This design was run with a modified .lib file in place of the original IHP SG13G2 PDK's. Gate delays, capacitances and power were changed (see the excerpt below), so these are not the results of the original IHP SG13G2. The PDK's .lef, .gds and wire RC files are unchanged.

## src/rtl/pi_servo_shift.sv

```systemverilog
// Shift-gain PI servo: saturating error/integrator/sum path, conditional-integration
// anti-windup, output clamp and a rail-detect state machine.
module pi_servo_shift #(
    parameter int IN_W     = 14,
    parameter int ACC_W    = 40,
    parameter int OUT_W    = 32,
    parameter int SH_W     = 6,
    parameter int RAIL_LIM = 1024
) (
    input  logic                    clk,
    input  logic                    rst_n,
    input  logic                    en,
    input  logic                    hold,
    input  logic                    int_clear,
    input  logic                    in_valid,
    input  logic signed [IN_W-1:0]  pv,
    input  logic signed [IN_W-1:0]  setpoint,
    input  logic signed [SH_W-1:0]  kp,
    input  logic signed [SH_W-1:0]  ki,
    input  logic signed [SH_W-1:0]  kg,
    input  logic                    invert,
    input  logic signed [OUT_W-1:0] out_min,
    input  logic signed [OUT_W-1:0] out_max,
    output logic signed [OUT_W-1:0] action,
    output logic                    out_valid,
    output logic [1:0]              state,
    output logic                    railed
);

    // state  | meaning
    // IDLE   | disabled; integrator and action forced to zero
    // RUN    | closed loop
    // HOLD   | integrator and action frozen, samples still flow
    // RAILED | RAIL_LIM consecutive clamped outputs seen while running
    localparam logic [1:0] ST_IDLE   = 2'd0;
    localparam logic [1:0] ST_RUN    = 2'd1;
    localparam logic [1:0] ST_HOLD   = 2'd2;
    localparam logic [1:0] ST_RAILED = 2'd3;

    localparam logic signed [ACC_W-1:0] ACC_MAX = {1'b0, {(ACC_W-1){1'b1}}};
    localparam logic signed [ACC_W-1:0] ACC_MIN = {1'b1, {(ACC_W-1){1'b0}}};
    localparam int CNT_W = $clog2(RAIL_LIM + 1);
    localparam logic [CNT_W-1:0] CNT_LIM = CNT_W'(RAIL_LIM);

    function automatic logic signed [ACC_W-1:0] sh(input logic signed [ACC_W-1:0] x,
                                                   input logic signed [SH_W-1:0]  c);
        int n;
        logic signed [ACC_W-1:0] y;
        n = int'(c);
        if (n > ACC_W - 1) n = ACC_W - 1;
        if (n < -(ACC_W - 1)) n = -(ACC_W - 1);
        if (n >= 0) begin
            y = x <<< n;
            // any bit lost off the top shows up as a mismatch on the way back
            if ((y >>> n) != x) y = x[ACC_W-1] ? ACC_MIN : ACC_MAX;
        end else begin
            y = x >>> (-n);
        end
        return y;
    endfunction

    function automatic logic signed [ACC_W-1:0] sat_add(input logic signed [ACC_W-1:0] a,
                                                        input logic signed [ACC_W-1:0] b);
        logic signed [ACC_W:0] s;
        s = {a[ACC_W-1], a} + {b[ACC_W-1], b};
        if (s[ACC_W] != s[ACC_W-1]) return s[ACC_W] ? ACC_MIN : ACC_MAX;
        return s[ACC_W-1:0];
    endfunction

    function automatic logic signed [ACC_W-1:0] sat_neg(input logic signed [ACC_W-1:0] x);
        if (x == ACC_MIN) return ACC_MAX;
        return -x;
    endfunction

    logic signed [IN_W:0]      err_r, err_d;
    logic signed [ACC_W-1:0]   err_x, integ, p_r, s_r, s_sum, s_d, a_r;
    logic signed [ACC_W-1:0]   min_x, max_x, a_clamp;
    logic                      v1, v2, v3, v4, ic1;
    logic                      rail_hi, rail_lo, a_hi, a_lo, clamped;
    logic                      err_pos, err_neg, windup, in_loop;
    logic [CNT_W-1:0]          rail_cnt, rail_cnt_d;
    logic [1:0]                state_d;

    assign err_d   = {setpoint[IN_W-1], setpoint} - {pv[IN_W-1], pv};
    assign err_x   = ACC_W'(err_r);
    assign err_pos = !err_r[IN_W] && (err_r != '0);
    assign err_neg = err_r[IN_W];
    assign windup  = (rail_hi && (err_pos ^ invert)) || (rail_lo && (err_neg ^ invert));

    assign s_sum = sat_add(p_r, sh(integ, ki));
    assign s_d   = invert ? sat_neg(s_sum) : s_sum;

    assign min_x   = ACC_W'(out_min);
    assign max_x   = ACC_W'(out_max);
    // sitting exactly on a limit counts as railed for windup and rail detect
    assign a_hi    = (a_r >= max_x);
    assign a_lo    = (a_r <= min_x);
    assign clamped = a_hi || a_lo;
    assign a_clamp = a_hi ? max_x : (a_lo ? min_x : a_r);

    assign in_loop = (state == ST_RUN) || (state == ST_RAILED);
    assign railed  = (state == ST_RAILED);

    always_comb begin
        rail_cnt_d = rail_cnt;
        if (int_clear || !in_loop) rail_cnt_d = '0;
        else if (v4) begin
            if (!clamped) rail_cnt_d = '0;
            else if (rail_cnt != CNT_LIM) rail_cnt_d = rail_cnt + CNT_W'(1);
        end
    end

    always_comb begin
        state_d = state;
        if (!en) state_d = ST_IDLE;
        else begin
            case (state)
                ST_IDLE:   state_d = ST_RUN;
                ST_RUN: begin
                    if (hold) state_d = ST_HOLD;
                    else if (rail_cnt_d == CNT_LIM) state_d = ST_RAILED;
                end
                ST_HOLD:   if (!hold) state_d = ST_RUN;
                ST_RAILED: begin
                    if (hold) state_d = ST_HOLD;
                    else if (v4 && !clamped) state_d = ST_RUN;
                end
                default:   state_d = ST_IDLE;
            endcase
        end
    end

    always_ff @(posedge clk) begin
        if (!rst_n) begin
            err_r     <= '0;
            ic1       <= 1'b0;
            integ     <= '0;
            p_r       <= '0;
            s_r       <= '0;
            a_r       <= '0;
            v1        <= 1'b0;
            v2        <= 1'b0;
            v3        <= 1'b0;
            v4        <= 1'b0;
            action    <= '0;
            out_valid <= 1'b0;
            rail_hi   <= 1'b0;
            rail_lo   <= 1'b0;
            rail_cnt  <= '0;
            state     <= ST_IDLE;
        end else begin
            v1  <= in_valid;
            v2  <= v1;
            v3  <= v2;
            v4  <= v3;
            ic1 <= int_clear;
            if (in_valid) err_r <= err_d;
            if (v1) p_r <= sh(err_x, kp);
            if (v2) s_r <= s_d;
            if (v3) a_r <= sh(s_r, kg);

            // a clear that arrived with the sample also zeroes it at its own update
            if (int_clear) integ <= '0;
            else if (v1) begin
                if (ic1 || state == ST_IDLE) integ <= '0;
                else if (state != ST_HOLD && !windup) integ <= sat_add(integ, err_x);
            end

            out_valid <= v4;
            if (v4) begin
                rail_hi <= a_hi;
                rail_lo <= a_lo;
                if (state == ST_IDLE) action <= '0;
                else if (state != ST_HOLD) action <= a_clamp[OUT_W-1:0];
            end

            rail_cnt <= rail_cnt_d;
            state    <= state_d;
        end
    end

endmodule

```

## config.mk

```make
export PLATFORM = ihp-sg13g2
export DESIGN_NAME = pi_servo_shift
export DESIGN_NICKNAME = d
export VERILOG_FILES = /design/src/rtl/pi_servo_shift.sv
export SDC_FILE = /design/constraint.sdc
export NUM_CORES = 2
export LEC_CHECK = 0
export ABC_AREA = 1
export ABC_CLOCK_PERIOD_IN_PS = 10400
export BUFFER_PORTS_ARGS = -buffer_cell sg13g2_buf_2
export CAP_MARGIN = 20
export CORE_MARGIN = 30
export CORE_UTILIZATION = 55
export CTS_CLUSTER_SIZE = 4
export DETAILED_ROUTE_END_ITERATION = 10
export LIB_FILES = /design/modified/sg13g2_stdcell_typ_1p20V_25C.lib
export PLACE_DENSITY = 0.74
export SLEW_MARGIN = 20
export SYNTH_ARGS = -nofsm -noshare
export SYNTH_HDL_FRONTEND = slang
export SYNTH_SLANG_ARGS = --single-unit
```

## constraint.sdc

```tcl
create_clock -name clk -period 10.4 [get_ports clk]
set_clock_uncertainty 0.1 [all_clocks]
set_input_delay 1.04 -clock clk [delete_from_list [all_inputs] [get_ports clk]]
set_output_delay 1.04 -clock clk [all_outputs]
set_load 0.02 [all_outputs]
```

## ihp-sg13g2_excerpts/config.mk

```make
# Excerpt of ihp-sg13g2/config.mk
# The design's config.mk overrides what is set with ?=.
export DONT_USE_CELLS += \
sg13g2_lgcp_1 \
sg13g2_sighold \
sg13g2_slgcp_1 \
sg13g2_dfrbp_2
export IO_PLACER_V ?= Metal2
export IO_PLACER_H ?= Metal3
export MIN_ROUTING_LAYER    ?= Metal2
export MAX_ROUTING_LAYER    ?= Metal5
```

## ihp-sg13g2_excerpts/tech.lef

```lef
# Excerpt of ihp-sg13g2/lef/sg13g2_tech.lef
LAYER Metal1
  TYPE ROUTING ;
  DIRECTION HORIZONTAL ;
  PITCH 0.42 ;
  WIDTH 0.16 ;
END Metal1
LAYER Metal2
  TYPE ROUTING ;
  DIRECTION VERTICAL ;
  PITCH 0.48 ;
  WIDTH 0.20 ;
END Metal2
LAYER Metal3
  TYPE ROUTING ;
  DIRECTION HORIZONTAL ;
  PITCH 0.42 ;
  WIDTH 0.20 ;
END Metal3
LAYER Metal4
  TYPE ROUTING ;
  DIRECTION VERTICAL ;
  PITCH 0.48 ;
  WIDTH 0.20 ;
END Metal4
LAYER Metal5
  TYPE ROUTING ;
  DIRECTION HORIZONTAL ;
  PITCH 0.42 ;
  WIDTH 0.20 ;
END Metal5
# Excerpt of ihp-sg13g2/lef/sg13g2_stdcell.lef
SITE CoreSite
  CLASS CORE ;
  SIZE 0.48 BY 3.78 ;
END CoreSite
```

## ihp-sg13g2_excerpts/setRC.tcl

```tcl
# Excerpt of ihp-sg13g2/setRC.tcl
# kohm/um and pF/um, for estimates until the routed wires are extracted.
set_layer_rc -layer Metal2 -resistance 2.53519E-03 -capacitance 1.69121E-04
set_layer_rc -layer Metal3 -resistance 1.54329E-03 -capacitance 1.82832E-04
set_layer_rc -layer Metal4 -resistance 6.31424E-04 -capacitance 1.66454E-04
set_layer_rc -layer Metal5 -resistance 6.84051E-04 -capacitance 8.57431E-05
set_wire_rc -signal -resistance 2.07259E-03 -capacitance 1.73072E-04
set_wire_rc -clock -resistance 2.48603E-03 -capacitance 1.44812E-04
```

## ihp-sg13g2_excerpts/modified/cells.lib

```liberty
/* modified .lib (not the original values) */
/* An excerpt, not the whole library; the values are the modified ones that the flow read. Cells:
   for some kinds of gate, the type with the most instances after synthesis. Some cells of the worst
   setup path after layout are included. Some of that path's arcs have their delay table, with only
   the index points near the path's slews and loads. The other tables are samples, cut to their
   first index points. Everything else is left out. */
/* /design/modified/sg13g2_stdcell_typ_1p20V_25C.lib (modified) */
library (sg13g2_stdcell_typ_1p20V_25C) {
  delay_model : table_lookup;
  capacitive_load_unit (1,pf);
  leakage_power_unit : "1pW";
  time_unit : "1ns";
  voltage_unit : "1V";
  input_threshold_pct_fall : 50;
  input_threshold_pct_rise : 50;
  nom_voltage : 1.2;
  output_threshold_pct_fall : 50;
  output_threshold_pct_rise : 50;
  slew_lower_threshold_pct_fall : 20;
  slew_lower_threshold_pct_rise : 20;
  slew_upper_threshold_pct_fall : 80;
  slew_upper_threshold_pct_rise : 80;
  power_lut_template (POWER_7x7ds1) {
    variable_1 : input_transition_time;
    variable_2 : total_output_net_capacitance;
  }
  lu_table_template (TIMING_DELAY_7x7ds1) {
    variable_1 : input_net_transition;
    variable_2 : total_output_net_capacitance;
  }
  power_lut_template (passive_POWER_7x1ds1) {
    variable_1 : input_transition_time;
  }
  cell (sg13g2_a21oi_1) {
    area : 9.072;
    cell_leakage_power : 208.348;
    pin (Y) {
      direction : "output";
      function : "!((A1*A2)+B1)";
      timing () {
        related_pin : "A1";
        timing_sense : negative_unate;
        timing_type : combinational;
        cell_rise (TIMING_DELAY_7x7ds1) {
          index_1 ("0.174, 0.3294");
          index_2 ("0.001, 0.0234");
          values ( \
            "0.111023, 0.305219", \
            "0.133428, 0.366821" \
          );
        }
      }
      internal_power () {
        related_pin : "B1";
        rise_power (POWER_7x7ds1) {
          index_1 ("0.0186, 0.0966");
          index_2 ("0.001, 0.0234, 0.039");
          values ( \
            "0.00163154, 0.00195706, 0.00192703", \
            "0.00158829, 0.00177601, 0.00181095" \
          );
        }
      }
    }
    pin (A1) {
      direction : "input";
      capacitance : 0.00370712;
    }
    pin (A2) {
      direction : "input";
      capacitance : 0.00375087;
    }
    pin (B1) {
      direction : "input";
      capacitance : 0.0035403;
    }
  }
  cell (sg13g2_and2_1) {
    area : 9.072;
    cell_leakage_power : 254.579;
    pin (X) {
      direction : "output";
      function : "(A*B)";
    }
    pin (A) {
      direction : "input";
      capacitance : 0.00289852;
    }
    pin (B) {
      direction : "input";
      capacitance : 0.00289118;
    }
  }
  cell (sg13g2_and2_2) {
    area : 10.8864;
    pin (X) {
      direction : "output";
      function : "(A*B)";
      timing () {
        related_pin : "A";
        timing_sense : positive_unate;
        timing_type : combinational;
        cell_rise (TIMING_DELAY_7x7ds1) {
          index_1 ("0.0966, 0.174");
          index_2 ("0.001, 0.0468, 0.078");
          values ( \
            "0.107782, 0.17937, 0.219417", \
            "0.131465, 0.204785, 0.244933" \
          );
        }
      }
    }
    pin (A) {
      direction : "input";
      capacitance : 0.00289405;
    }
    pin (B) {
      direction : "input";
      capacitance : 0.00291067;
    }
  }
  cell (sg13g2_buf_1) {
    area : 7.2576;
    cell_leakage_power : 133.484;
    pin (X) {
      direction : "output";
      function : "A";
      timing () {
        related_pin : "A";
        timing_sense : positive_unate;
        timing_type : combinational;
        cell_rise (TIMING_DELAY_7x7ds1) {
          index_1 ("0.174, 0.3294");
          index_2 ("0.001, 0.0234, 0.039, 0.0648, 0.108");
          values ( \
            "0.132849, 0.218597, 0.274359, 0.366437, 0.520259", \
            "0.170122, 0.259461, 0.315118, 0.40678, 0.560421" \
          );
        }
      }
    }
    pin (A) {
      direction : "input";
      capacitance : 0.00248973;
    }
  }
  cell (sg13g2_dfrbpq_1) {
    area : 48.9888;
    cell_leakage_power : 832.141;
    pin (Q) {
      direction : "output";
      function : "IQ";
      timing () {
        related_pin : "CLK";
        timing_sense : non_unate;
        timing_type : rising_edge;
        cell_rise (TIMING_DELAY_7x7ds1) {
          index_1 ("0.0186, 0.0966, 0.174");
          index_2 ("0.001, 0.0234, 0.039");
          values ( \
            "0.217274, 0.307963, 0.368172", \
            "0.269497, 0.360986, 0.421356", \
            "0.305177, 0.396498, 0.456853" \
          );
        }
      }
    }
    pin (CLK) {
      direction : "input";
      capacitance : 0.00240962;
      internal_power () {
        rise_power (passive_POWER_7x1ds1) {
          index_1 ("0.0186, 0.0966");
          values ( \
            "0.0102735, 0.00991427" \
          );
        }
      }
    }
    pin (D) {
      direction : "input";
      capacitance : 0.00123507;
    }
    pin (RESET_B) {
      direction : "input";
      capacitance : 0.00442539;
    }
    ff (IQ,IQN) {
      clear : "RESET_B'";
      clocked_on : "CLK";
      next_state : "D";
    }
  }
  cell (sg13g2_inv_1) {
    area : 5.4432;
    cell_leakage_power : 64.2633;
    pin (Y) {
      direction : "output";
      function : "!(A)";
      timing () {
        related_pin : "A";
        timing_sense : negative_unate;
        timing_type : combinational;
        cell_rise (TIMING_DELAY_7x7ds1) {
          index_1 ("0.0186, 0.0966, 0.174");
          index_2 ("0.001, 0.0234, 0.039");
          values ( \
            "0.0333148, 0.137533, 0.207582", \
            "0.0645301, 0.206354, 0.279194", \
            "0.0801241, 0.260869, 0.342204" \
          );
        }
      }
    }
    pin (A) {
      direction : "input";
      capacitance : 0.00318287;
    }
  }
  cell (sg13g2_mux2_1) {
    area : 18.144;
    cell_leakage_power : 416.313;
    pin (X) {
      direction : "output";
      function : "(!S*A0)+(S*A1)";
      timing () {
        related_pin : "A0";
        timing_sense : positive_unate;
        timing_type : combinational;
        cell_rise (TIMING_DELAY_7x7ds1) {
          index_1 ("0.0186, 0.0966");
          index_2 ("0.001, 0.0234");
          values ( \
            "0.0653205, 0.123709", \
            "0.0946831, 0.153347" \
          );
        }
      }
    }
    pin (A0) {
      direction : "input";
      capacitance : 0.00261372;
    }
    pin (A1) {
      direction : "input";
      capacitance : 0.00271153;
    }
    pin (S) {
      direction : "input";
      capacitance : 0.00474729;
    }
  }
  cell (sg13g2_nand2_1) {
    area : 7.2576;
    cell_leakage_power : 116.181;
    pin (Y) {
      direction : "output";
      function : "!(A*B)";
    }
    pin (A) {
      direction : "input";
      capacitance : 0.00279935;
    }
    pin (B) {
      direction : "input";
      capacitance : 0.00288878;
    }
  }
  cell (sg13g2_nand2_2) {
    area : 10.8864;
    pin (Y) {
      direction : "output";
      function : "!(A*B)";
      timing () {
        related_pin : "A";
        timing_sense : negative_unate;
        timing_type : combinational;
        cell_fall (TIMING_DELAY_7x7ds1) {
          index_1 ("0.0186, 0.0966, 0.174, 0.3294");
          index_2 ("0.001, 0.0468, 0.078");
          values ( \
            "0.0438592, 0.203009, 0.308076", \
            "0.0768894, 0.268418, 0.374762", \
            "0.0955259, 0.325232, 0.438099", \
            "0.12061, 0.414619, 0.546562" \
          );
        }
      }
    }
    pin (A) {
      direction : "input";
      capacitance : 0.00542387;
    }
    pin (B) {
      direction : "input";
      capacitance : 0.00554174;
    }
  }
  cell (sg13g2_nor2_1) {
    area : 7.2576;
    cell_leakage_power : 142.628;
    pin (Y) {
      direction : "output";
      function : "!(A+B)";
      internal_power () {
        related_pin : "B";
        rise_power (POWER_7x7ds1) {
          index_1 ("0.0186, 0.0966");
          index_2 ("0.001, 0.0234");
          values ( \
            "0.00184645, 0.0021918", \
            "0.00177749, 0.00198243" \
          );
        }
      }
    }
    pin (A) {
      direction : "input";
      capacitance : 0.00331434;
    }
    pin (B) {
      direction : "input";
      capacitance : 0.00318178;
    }
  }
  cell (sg13g2_nor3_1) {
    area : 9.072;
    pin (Y) {
      direction : "output";
      function : "!(A+B+C)";
      timing () {
        related_pin : "B";
        timing_sense : negative_unate;
        timing_type : combinational;
        cell_fall (TIMING_DELAY_7x7ds1) {
          index_1 ("0.174, 0.3294, 0.6408");
          index_2 ("0.001, 0.0234");
          values ( \
            "0.061392, 0.136486", \
            "0.0795284, 0.182199", \
            "0.103234, 0.248781" \
          );
        }
      }
    }
    pin (A) {
      direction : "input";
      capacitance : 0.00328197;
    }
    pin (B) {
      direction : "input";
      capacitance : 0.00329426;
    }
    pin (C) {
      direction : "input";
      capacitance : 0.00315965;
    }
  }
  cell (sg13g2_o21ai_1) {
    area : 9.072;
    cell_leakage_power : 155.767;
    pin (Y) {
      direction : "output";
      function : "!((A1+A2)*B1)";
      timing () {
        related_pin : "A1";
        timing_sense : negative_unate;
        timing_type : combinational;
        cell_rise (TIMING_DELAY_7x7ds1) {
          index_1 ("0.0186, 0.0966");
          index_2 ("0.001, 0.0234");
          values ( \
            "0.107615, 0.360039", \
            "0.153511, 0.412212" \
          );
        }
      }
    }
    pin (A1) {
      direction : "input";
      capacitance : 0.00401214;
    }
    pin (A2) {
      direction : "input";
      capacitance : 0.00397531;
    }
    pin (B1) {
      direction : "input";
      capacitance : 0.00381946;
    }
  }
  cell (sg13g2_or2_1) {
    area : 9.072;
    cell_leakage_power : 234.386;
    pin (X) {
      direction : "output";
      function : "(A+B)";
      timing () {
        related_pin : "A";
        timing_sense : positive_unate;
        timing_type : combinational;
        cell_rise (TIMING_DELAY_7x7ds1) {
          index_1 ("0.0186, 0.0966");
          index_2 ("0.001, 0.0234");
          values ( \
            "0.074404, 0.16149", \
            "0.12346, 0.211237" \
          );
        }
      }
    }
    pin (A) {
      direction : "input";
      capacitance : 0.00209844;
    }
    pin (B) {
      direction : "input";
      capacitance : 0.00195255;
    }
  }
  cell (sg13g2_tiehi) {
    area : 7.2576;
    cell_leakage_power : 65.034;
    pin (L_HI) {
      direction : "output";
      function : "1";
    }
  }
  cell (sg13g2_xnor2_1) {
    area : 14.5152;
    cell_leakage_power : 222.034;
    pin (Y) {
      direction : "output";
      function : "!(A^B)";
      timing () {
        related_pin : "A";
        timing_sense : non_unate;
        timing_type : combinational;
        cell_rise (TIMING_DELAY_7x7ds1) {
          index_1 ("0.0186, 0.0966");
          index_2 ("0.001, 0.0234");
          values ( \
            "0.0652753, 0.223698", \
            "0.0983254, 0.2623" \
          );
        }
      }
    }
    pin (A) {
      direction : "input";
      capacitance : 0.00618397;
    }
    pin (B) {
      direction : "input";
      capacitance : 0.00559714;
    }
  }
}
```

(results with the modified .lib)
=== The excerpt's cells in the synthesized netlist ===
{| class="wikitable"
|+ Instances and area
! cell !! number !! area of all instances (um^2)
|-
| nor2_1 || 1526 || 11075.1
|-
| a21oi_1 || 996 || 9035.7
|-
| inv_1 || 738 || 4017.1
|-
| nor3_1 || 591 || 5361.6
|-
| buf_1 || 341 || 2474.8
|-
| dfrbpq_1 || 228 || 11169.4
|-
| nand2_1 || 128 || 929.0
|-
| xnor2_1 || 100 || 1451.5
|-
| o21ai_1 || 75 || 680.4
|-
| mux2_1 || 47 || 852.8
|-
| or2_1 || 13 || 117.9
|-
| nand2_2 || 12 || 130.6
|-
| and2_1 || 12 || 108.9
|-
| and2_2 || 1 || 10.9
|-
| tiehi || 1 || 7.3
|-
| types not in the excerpt (27) || 1535 || 20491.4
|-
| all cells || 6344 || 67914.4
|}

=== Slew, load and delay along the final worst setup path ===
Extracted parasitics: loads include the wires, and delays are computed at the effective capacitance, not at the whole load.

* Path type: input port to flip-flop
* Arrival at the input port: 1.0400 ns

{| class="wikitable"
|+ Arcs
! cell !! pins !! transitions !! input wire delay (ns) !! slew at the input (ns) !! fanout !! load (pF) !! arc delay (ns) !! output arrival (ns)
|-
| buf_2 || A->X || rise->rise || 0.0000 || 0.0001 || 6 || 0.0711 || 0.1930 || 1.2330
|-
| buf_1 || A->X || rise->rise || 0.0008 || 0.1930 || 7 || 0.0592 || 0.3491 || 1.5829
|-
| buf_1 || A->X || rise->rise || 0.0039 || 0.3143 || 8 || 0.0452 || 0.3328 || 1.9196
|-
| buf_1 || A->X || rise->rise || 0.0006 || 0.2428 || 8 || 0.0346 || 0.2763 || 2.1966
|-
| nor3_1 || B->Y || rise->fall || 0.0008 || 0.1888 || 2 || 0.0079 || 0.0869 || 2.2843
|-
| nor3_1 || B->Y || fall->rise || 0.0001 || 0.0565 || 2 || 0.0110 || 0.1486 || 2.4330
|-
| nor3_2 || B->Y || rise->fall || 0.0000 || 0.1539 || 2 || 0.0104 || 0.0708 || 2.5038
|-
| nor2_2 || B->Y || fall->rise || 0.0001 || 0.0448 || 2 || 0.0211 || 0.0885 || 2.5924
|-
| nor2_2 || B->Y || rise->fall || 0.0006 || 0.0899 || 2 || 0.0124 || 0.0520 || 2.6450
|-
| nor3_2 || C->Y || fall->rise || 0.0002 || 0.0517 || 6 || 0.0297 || 0.1610 || 2.8062
|-
| buf_1 || A->X || rise->rise || 0.0006 || 0.1882 || 5 || 0.0310 || 0.2493 || 3.0561
|-
| nor2_2 || B->Y || rise->fall || 0.0005 || 0.1699 || 4 || 0.0275 || 0.1022 || 3.1588
|-
| (+43 left out) || - || - || - || - || - || - || - || -
|-
| nor4_2 || C->Y || fall->rise || 0.0001 || 0.1067 || 4 || 0.0203 || 0.2016 || 7.6844
|-
| nand2_2 || A->Y || rise->fall || 0.0003 || 0.2075 || 3 || 0.0157 || 0.1792 || 7.8639
|-
| nor4_2 || D->Y || fall->rise || 0.0003 || 0.1354 || 3 || 0.0259 || 0.2143 || 8.0784
|-
| nand2_2 || A->Y || rise->fall || 0.0008 || 0.2338 || 4 || 0.0187 || 0.2034 || 8.2827
|-
| nor4_2 || D->Y || fall->rise || 0.0002 || 0.1565 || 3 || 0.0155 || 0.1643 || 8.4471
|-
| nand2_2 || A->Y || rise->fall || 0.0001 || 0.1676 || 5 || 0.0237 || 0.2059 || 8.6532
|-
| nor4_2 || D->Y || fall->rise || 0.0002 || 0.1639 || 3 || 0.0112 || 0.1429 || 8.7962
|-
| and2_2 || A->X || rise->rise || 0.0000 || 0.1417 || 2 || 0.0116 || 0.1383 || 8.9346
|-
| nor2_2 || B->Y || rise->fall || 0.0001 || 0.0408 || 7 || 0.0688 || 0.0959 || 9.0305
|-
| buf_2 || A->X || fall->fall || 0.0003 || 0.1392 || 8 || 0.0592 || 0.2404 || 9.2713
|-
| buf_1 || A->X || fall->fall || 0.0013 || 0.1284 || 8 || 0.0570 || 0.2891 || 9.5616
|-
| a21oi_1 || A1->Y || fall->rise || 0.0006 || 0.2312 || 1 || 0.0041 || 0.1484 || 9.7105
|}

* Data arrival time: 9.7106 ns
* Required time: 10.5406 ns
* Slack: 0.8301 ns

(results with the modified .lib)
==> out/metrics.cfg <==
[outcome]
status = finished with violations
violations = fanout limit

[flow_run]
cap_violations = 0

[final_layout]
num_antenna_cells = 0
final_layout_size_suffix_gt1_frac = 0.125
register_area_um2 = 11200
syn_to_final_growth_pct = 6.77
layout.cells.non_filler = 6853
fin_nets = 6965
fillers = 7167
multiInputGateArea_um2 = 45800

[sta]
finalSetupViolCount = 0
drv_fanout = 1
tightest_slew_ns = 0.523
hold_viol_final = 0
fmax_mhz = 104
period_needed_ns = 9.57
drv_slew = 0
finalSetupTns_ns = 0
min_period_over_period = 0.920
grt_setup_unrepaired = false
slew_headroom = 0.791

[cts]
clk_pin_slew_ns = 0.03
cts_setup_buffers = 0
clock-root-buffer = buf_16
clk_path_buf_depth = 3
postCtsHoldBufs = 0
insertion_delay_ns = 0.47
cts_made_buffers = 74
post_cts_resized = 0
htreeDepth = 4
cts_tree = built
numClockSinks = 228

[global_routing]
grt-ovfl-total = 0
antenna_found_initial = 0
grtUsageTotal = 0.136
grt_max_degree = 17
grt_pass1_vias = 41000
grt_pass1_wl_mm = 278

[floorplan]
initial_core_util = 0.557
tapCellCount = 0
core_um2 = 122000
rows = 92
die_x_um = 411
io_pins = 153
die_h_um = 411
die_area_um2 = 169000

[worst_setup_path]
rr_worst_depth = 64
worstReg2RegStart = integ[14]
cpPeakStageDelay_ns = 0.41
r2r-end = s_r[15]
crit_path_start_kind = input pin
critPathKind = input pin to flip-flop
regToRegSetupSlack_ns = 1.83
cpLargestDelayFamily = simple AND/OR/NAND/NOR gates
critPathMaxFanout = 8
cp.required_ns = 10.54
path_buf_inv = 13
cpMostUsedCell = nor2b_2
slowest_stage = buf_1
worstSetupEndpointType = flip-flop
cp_data_arrival_time_ns = 9.71

[route]
drt-pass1-iter-count = 5
drt-initial-drc-count = 4409
ant_nets = 0
post-route-drc-count = 0
vias = 45200
wl_mm = 184
wl_per_cell_um = 26.9
via_per_inst = 6.59

[placement]
post-dp-hpwl_mm = 156
dp.cells = 6772
place_congestion = 0.584
io_buffers = 152

[yosys]
synth_cell_types = 42
synth_top_area_frac = 0.164
synthFlopType = dfrbpq_1
synthCells = 6344
synth.top_cells.by_area = dfrbpq_1 16%, nor2_1 16%, a21oi_1 13%, nor3_1 7.9%, nor3_2 6.4%
yosysWarnings = 1
ys_seq_elements = 228
syn_area_um2 = 67900
yosysTopAreaCell = dfrbpq_1
yosysSeqAreaShare = 0.164
syn_area_per_cell_um2 = 10.7

[hold_path]
hold_path.startpoint = v3
whs_endpoint = a_r[39]
hold_depth = 2
hp-class = flip-flop to flip-flop

[power_and_ir_drop]
p_leak_nw = 4180
power_density_nw_per_um2 = 44.8
irDropWorstVdd_mv = 2.25

==> stage by stage <==
| step | setup slack [ns] | utilization | hold slack (ns) | area (µm²) | total power, mW |
|---|---|---|---|---|---|
| global placement | 0.851 | 0.564 | 0.264 | 68800 | 2.13 |
| finish | 0.830 | 0.594 | 0.278 | 72500 | 3.25 |
| CTS | 1.09 | 0.594 | 0.283 | 72500 | 3.23 |
| detailed placement | 0.614 | 0.564 | 0.273 | 68800 | 2.14 |
| floorplan | 3.60 | - | 0.252 | 69600 | 1.90 |
| global route | 0.135 | 0.594 | 0.321 | 72500 | 3.40 |
==> sequential cells by signal (all words and copies together), names as in the netlist <==
name and cells:
a_r 40, integ 40, p_r 40, s_r 40, action 32, err_r 15, rail_cnt 11, state 2
ic1 1, out_valid 1, rail_hi 1, rail_lo 1, v1 1, v2 1, v3 1, v4 1
==> cell usage after synthesis, drive strengths merged (49+ instances only) <==
master and instances:
nand2 140, a22oi 155, mux2 49, inv 805
nor4 49, o21ai 75, buf 530, a221oi 118
a21oi 1118, xor2 57, dfrbpq 228, nor3 859
xnor2 100, nor2b 326, nor2 1638
==> placed cells by master, fill, tap and decap left out, types with 155 or more instances in the layout <==
master,count
nor2_1,1526
a21oi_1,996
inv_1,738
nor3_1,591
buf_1,572
nor2b_1,297
nor3_2,268
dfrbpq_1,228
tiehi,228
buf_2,159
a22oi_1,155
==> per-layer routing <==
metal | share of wire | routed length (µm) | up-vias | track usage
Metal1 | - | - | 21800 | -
Metal2 | 0.48 | 88200 | 20500 | 0.348
Metal3 | 0.40 | 73000 | 2765 | 0.193
Metal4 | 0.12 | 22600 | 67 | 0.0200
Metal5 | 0.0028 | 523 | - | 0.000159
==> final cells by class <==
| cell class | instances | share of cell area |
|---|---|---|
| sequential | 228 | 0.154 |
| multi-input combinational | 4780 | 0.632 |
| timing repair buffer | 731 | 0.0771 |
| clock buffer | 81 | 0.0507 |
| tie | 228 | 0.0228 |
| inverter | 805 | 0.0636 |
==> worst max path at each step <==
stage	startpoint	to	slack, ns	cells past startpoint
6_report	ki[0]	s_r[15]	0.83	67
3_3_place_gp	ki[0]	s_r[16]	0.85	73
4_1_cts	ki[0]	s_r[15]	1.09	67
5_1_grt	ki[0]	s_r[15]	0.14	62
3_5_place_dp	ki[0]	s_r[15]	0.61	67
2_1_floorplan	ki[5]	s_r[0]	3.60	72
==> where the power goes <==
part | switching (mW) | internal (mW) | total, mW
registers | 0.0234 | 1.14 | 1.16
clock network | 0.428 | 0.652 | 1.08
logic | 0.734 | 0.269 | 1.00
total | 1.19 | 2.06 | 3.25
==> cell families after synthesis <==
kind of cell              count (synthesis)  synth area share
AOI/OAI and AO/OA                      1477             0.221
xor gates and xnor gates                157            0.0336
buffers and inverters                  1335             0.161
DFF                                     228             0.164
muxes                                    49            0.0131
other                                     1          0.000107
and+or+nand+nor                        3097             0.407
==> worst reg2reg max path, delay by kind of cell (launching register included) <==
kind / cells / stage delay, ns
AND/OR/NAND/NOR: 50 / 4.94
buffers and inverters: 10 / 2.40
AO/OA/AOI/OAI: 4 / 0.52
flip-flops: 1 / 0.40
Note: power is estimated with default switching activity, not from simulation.
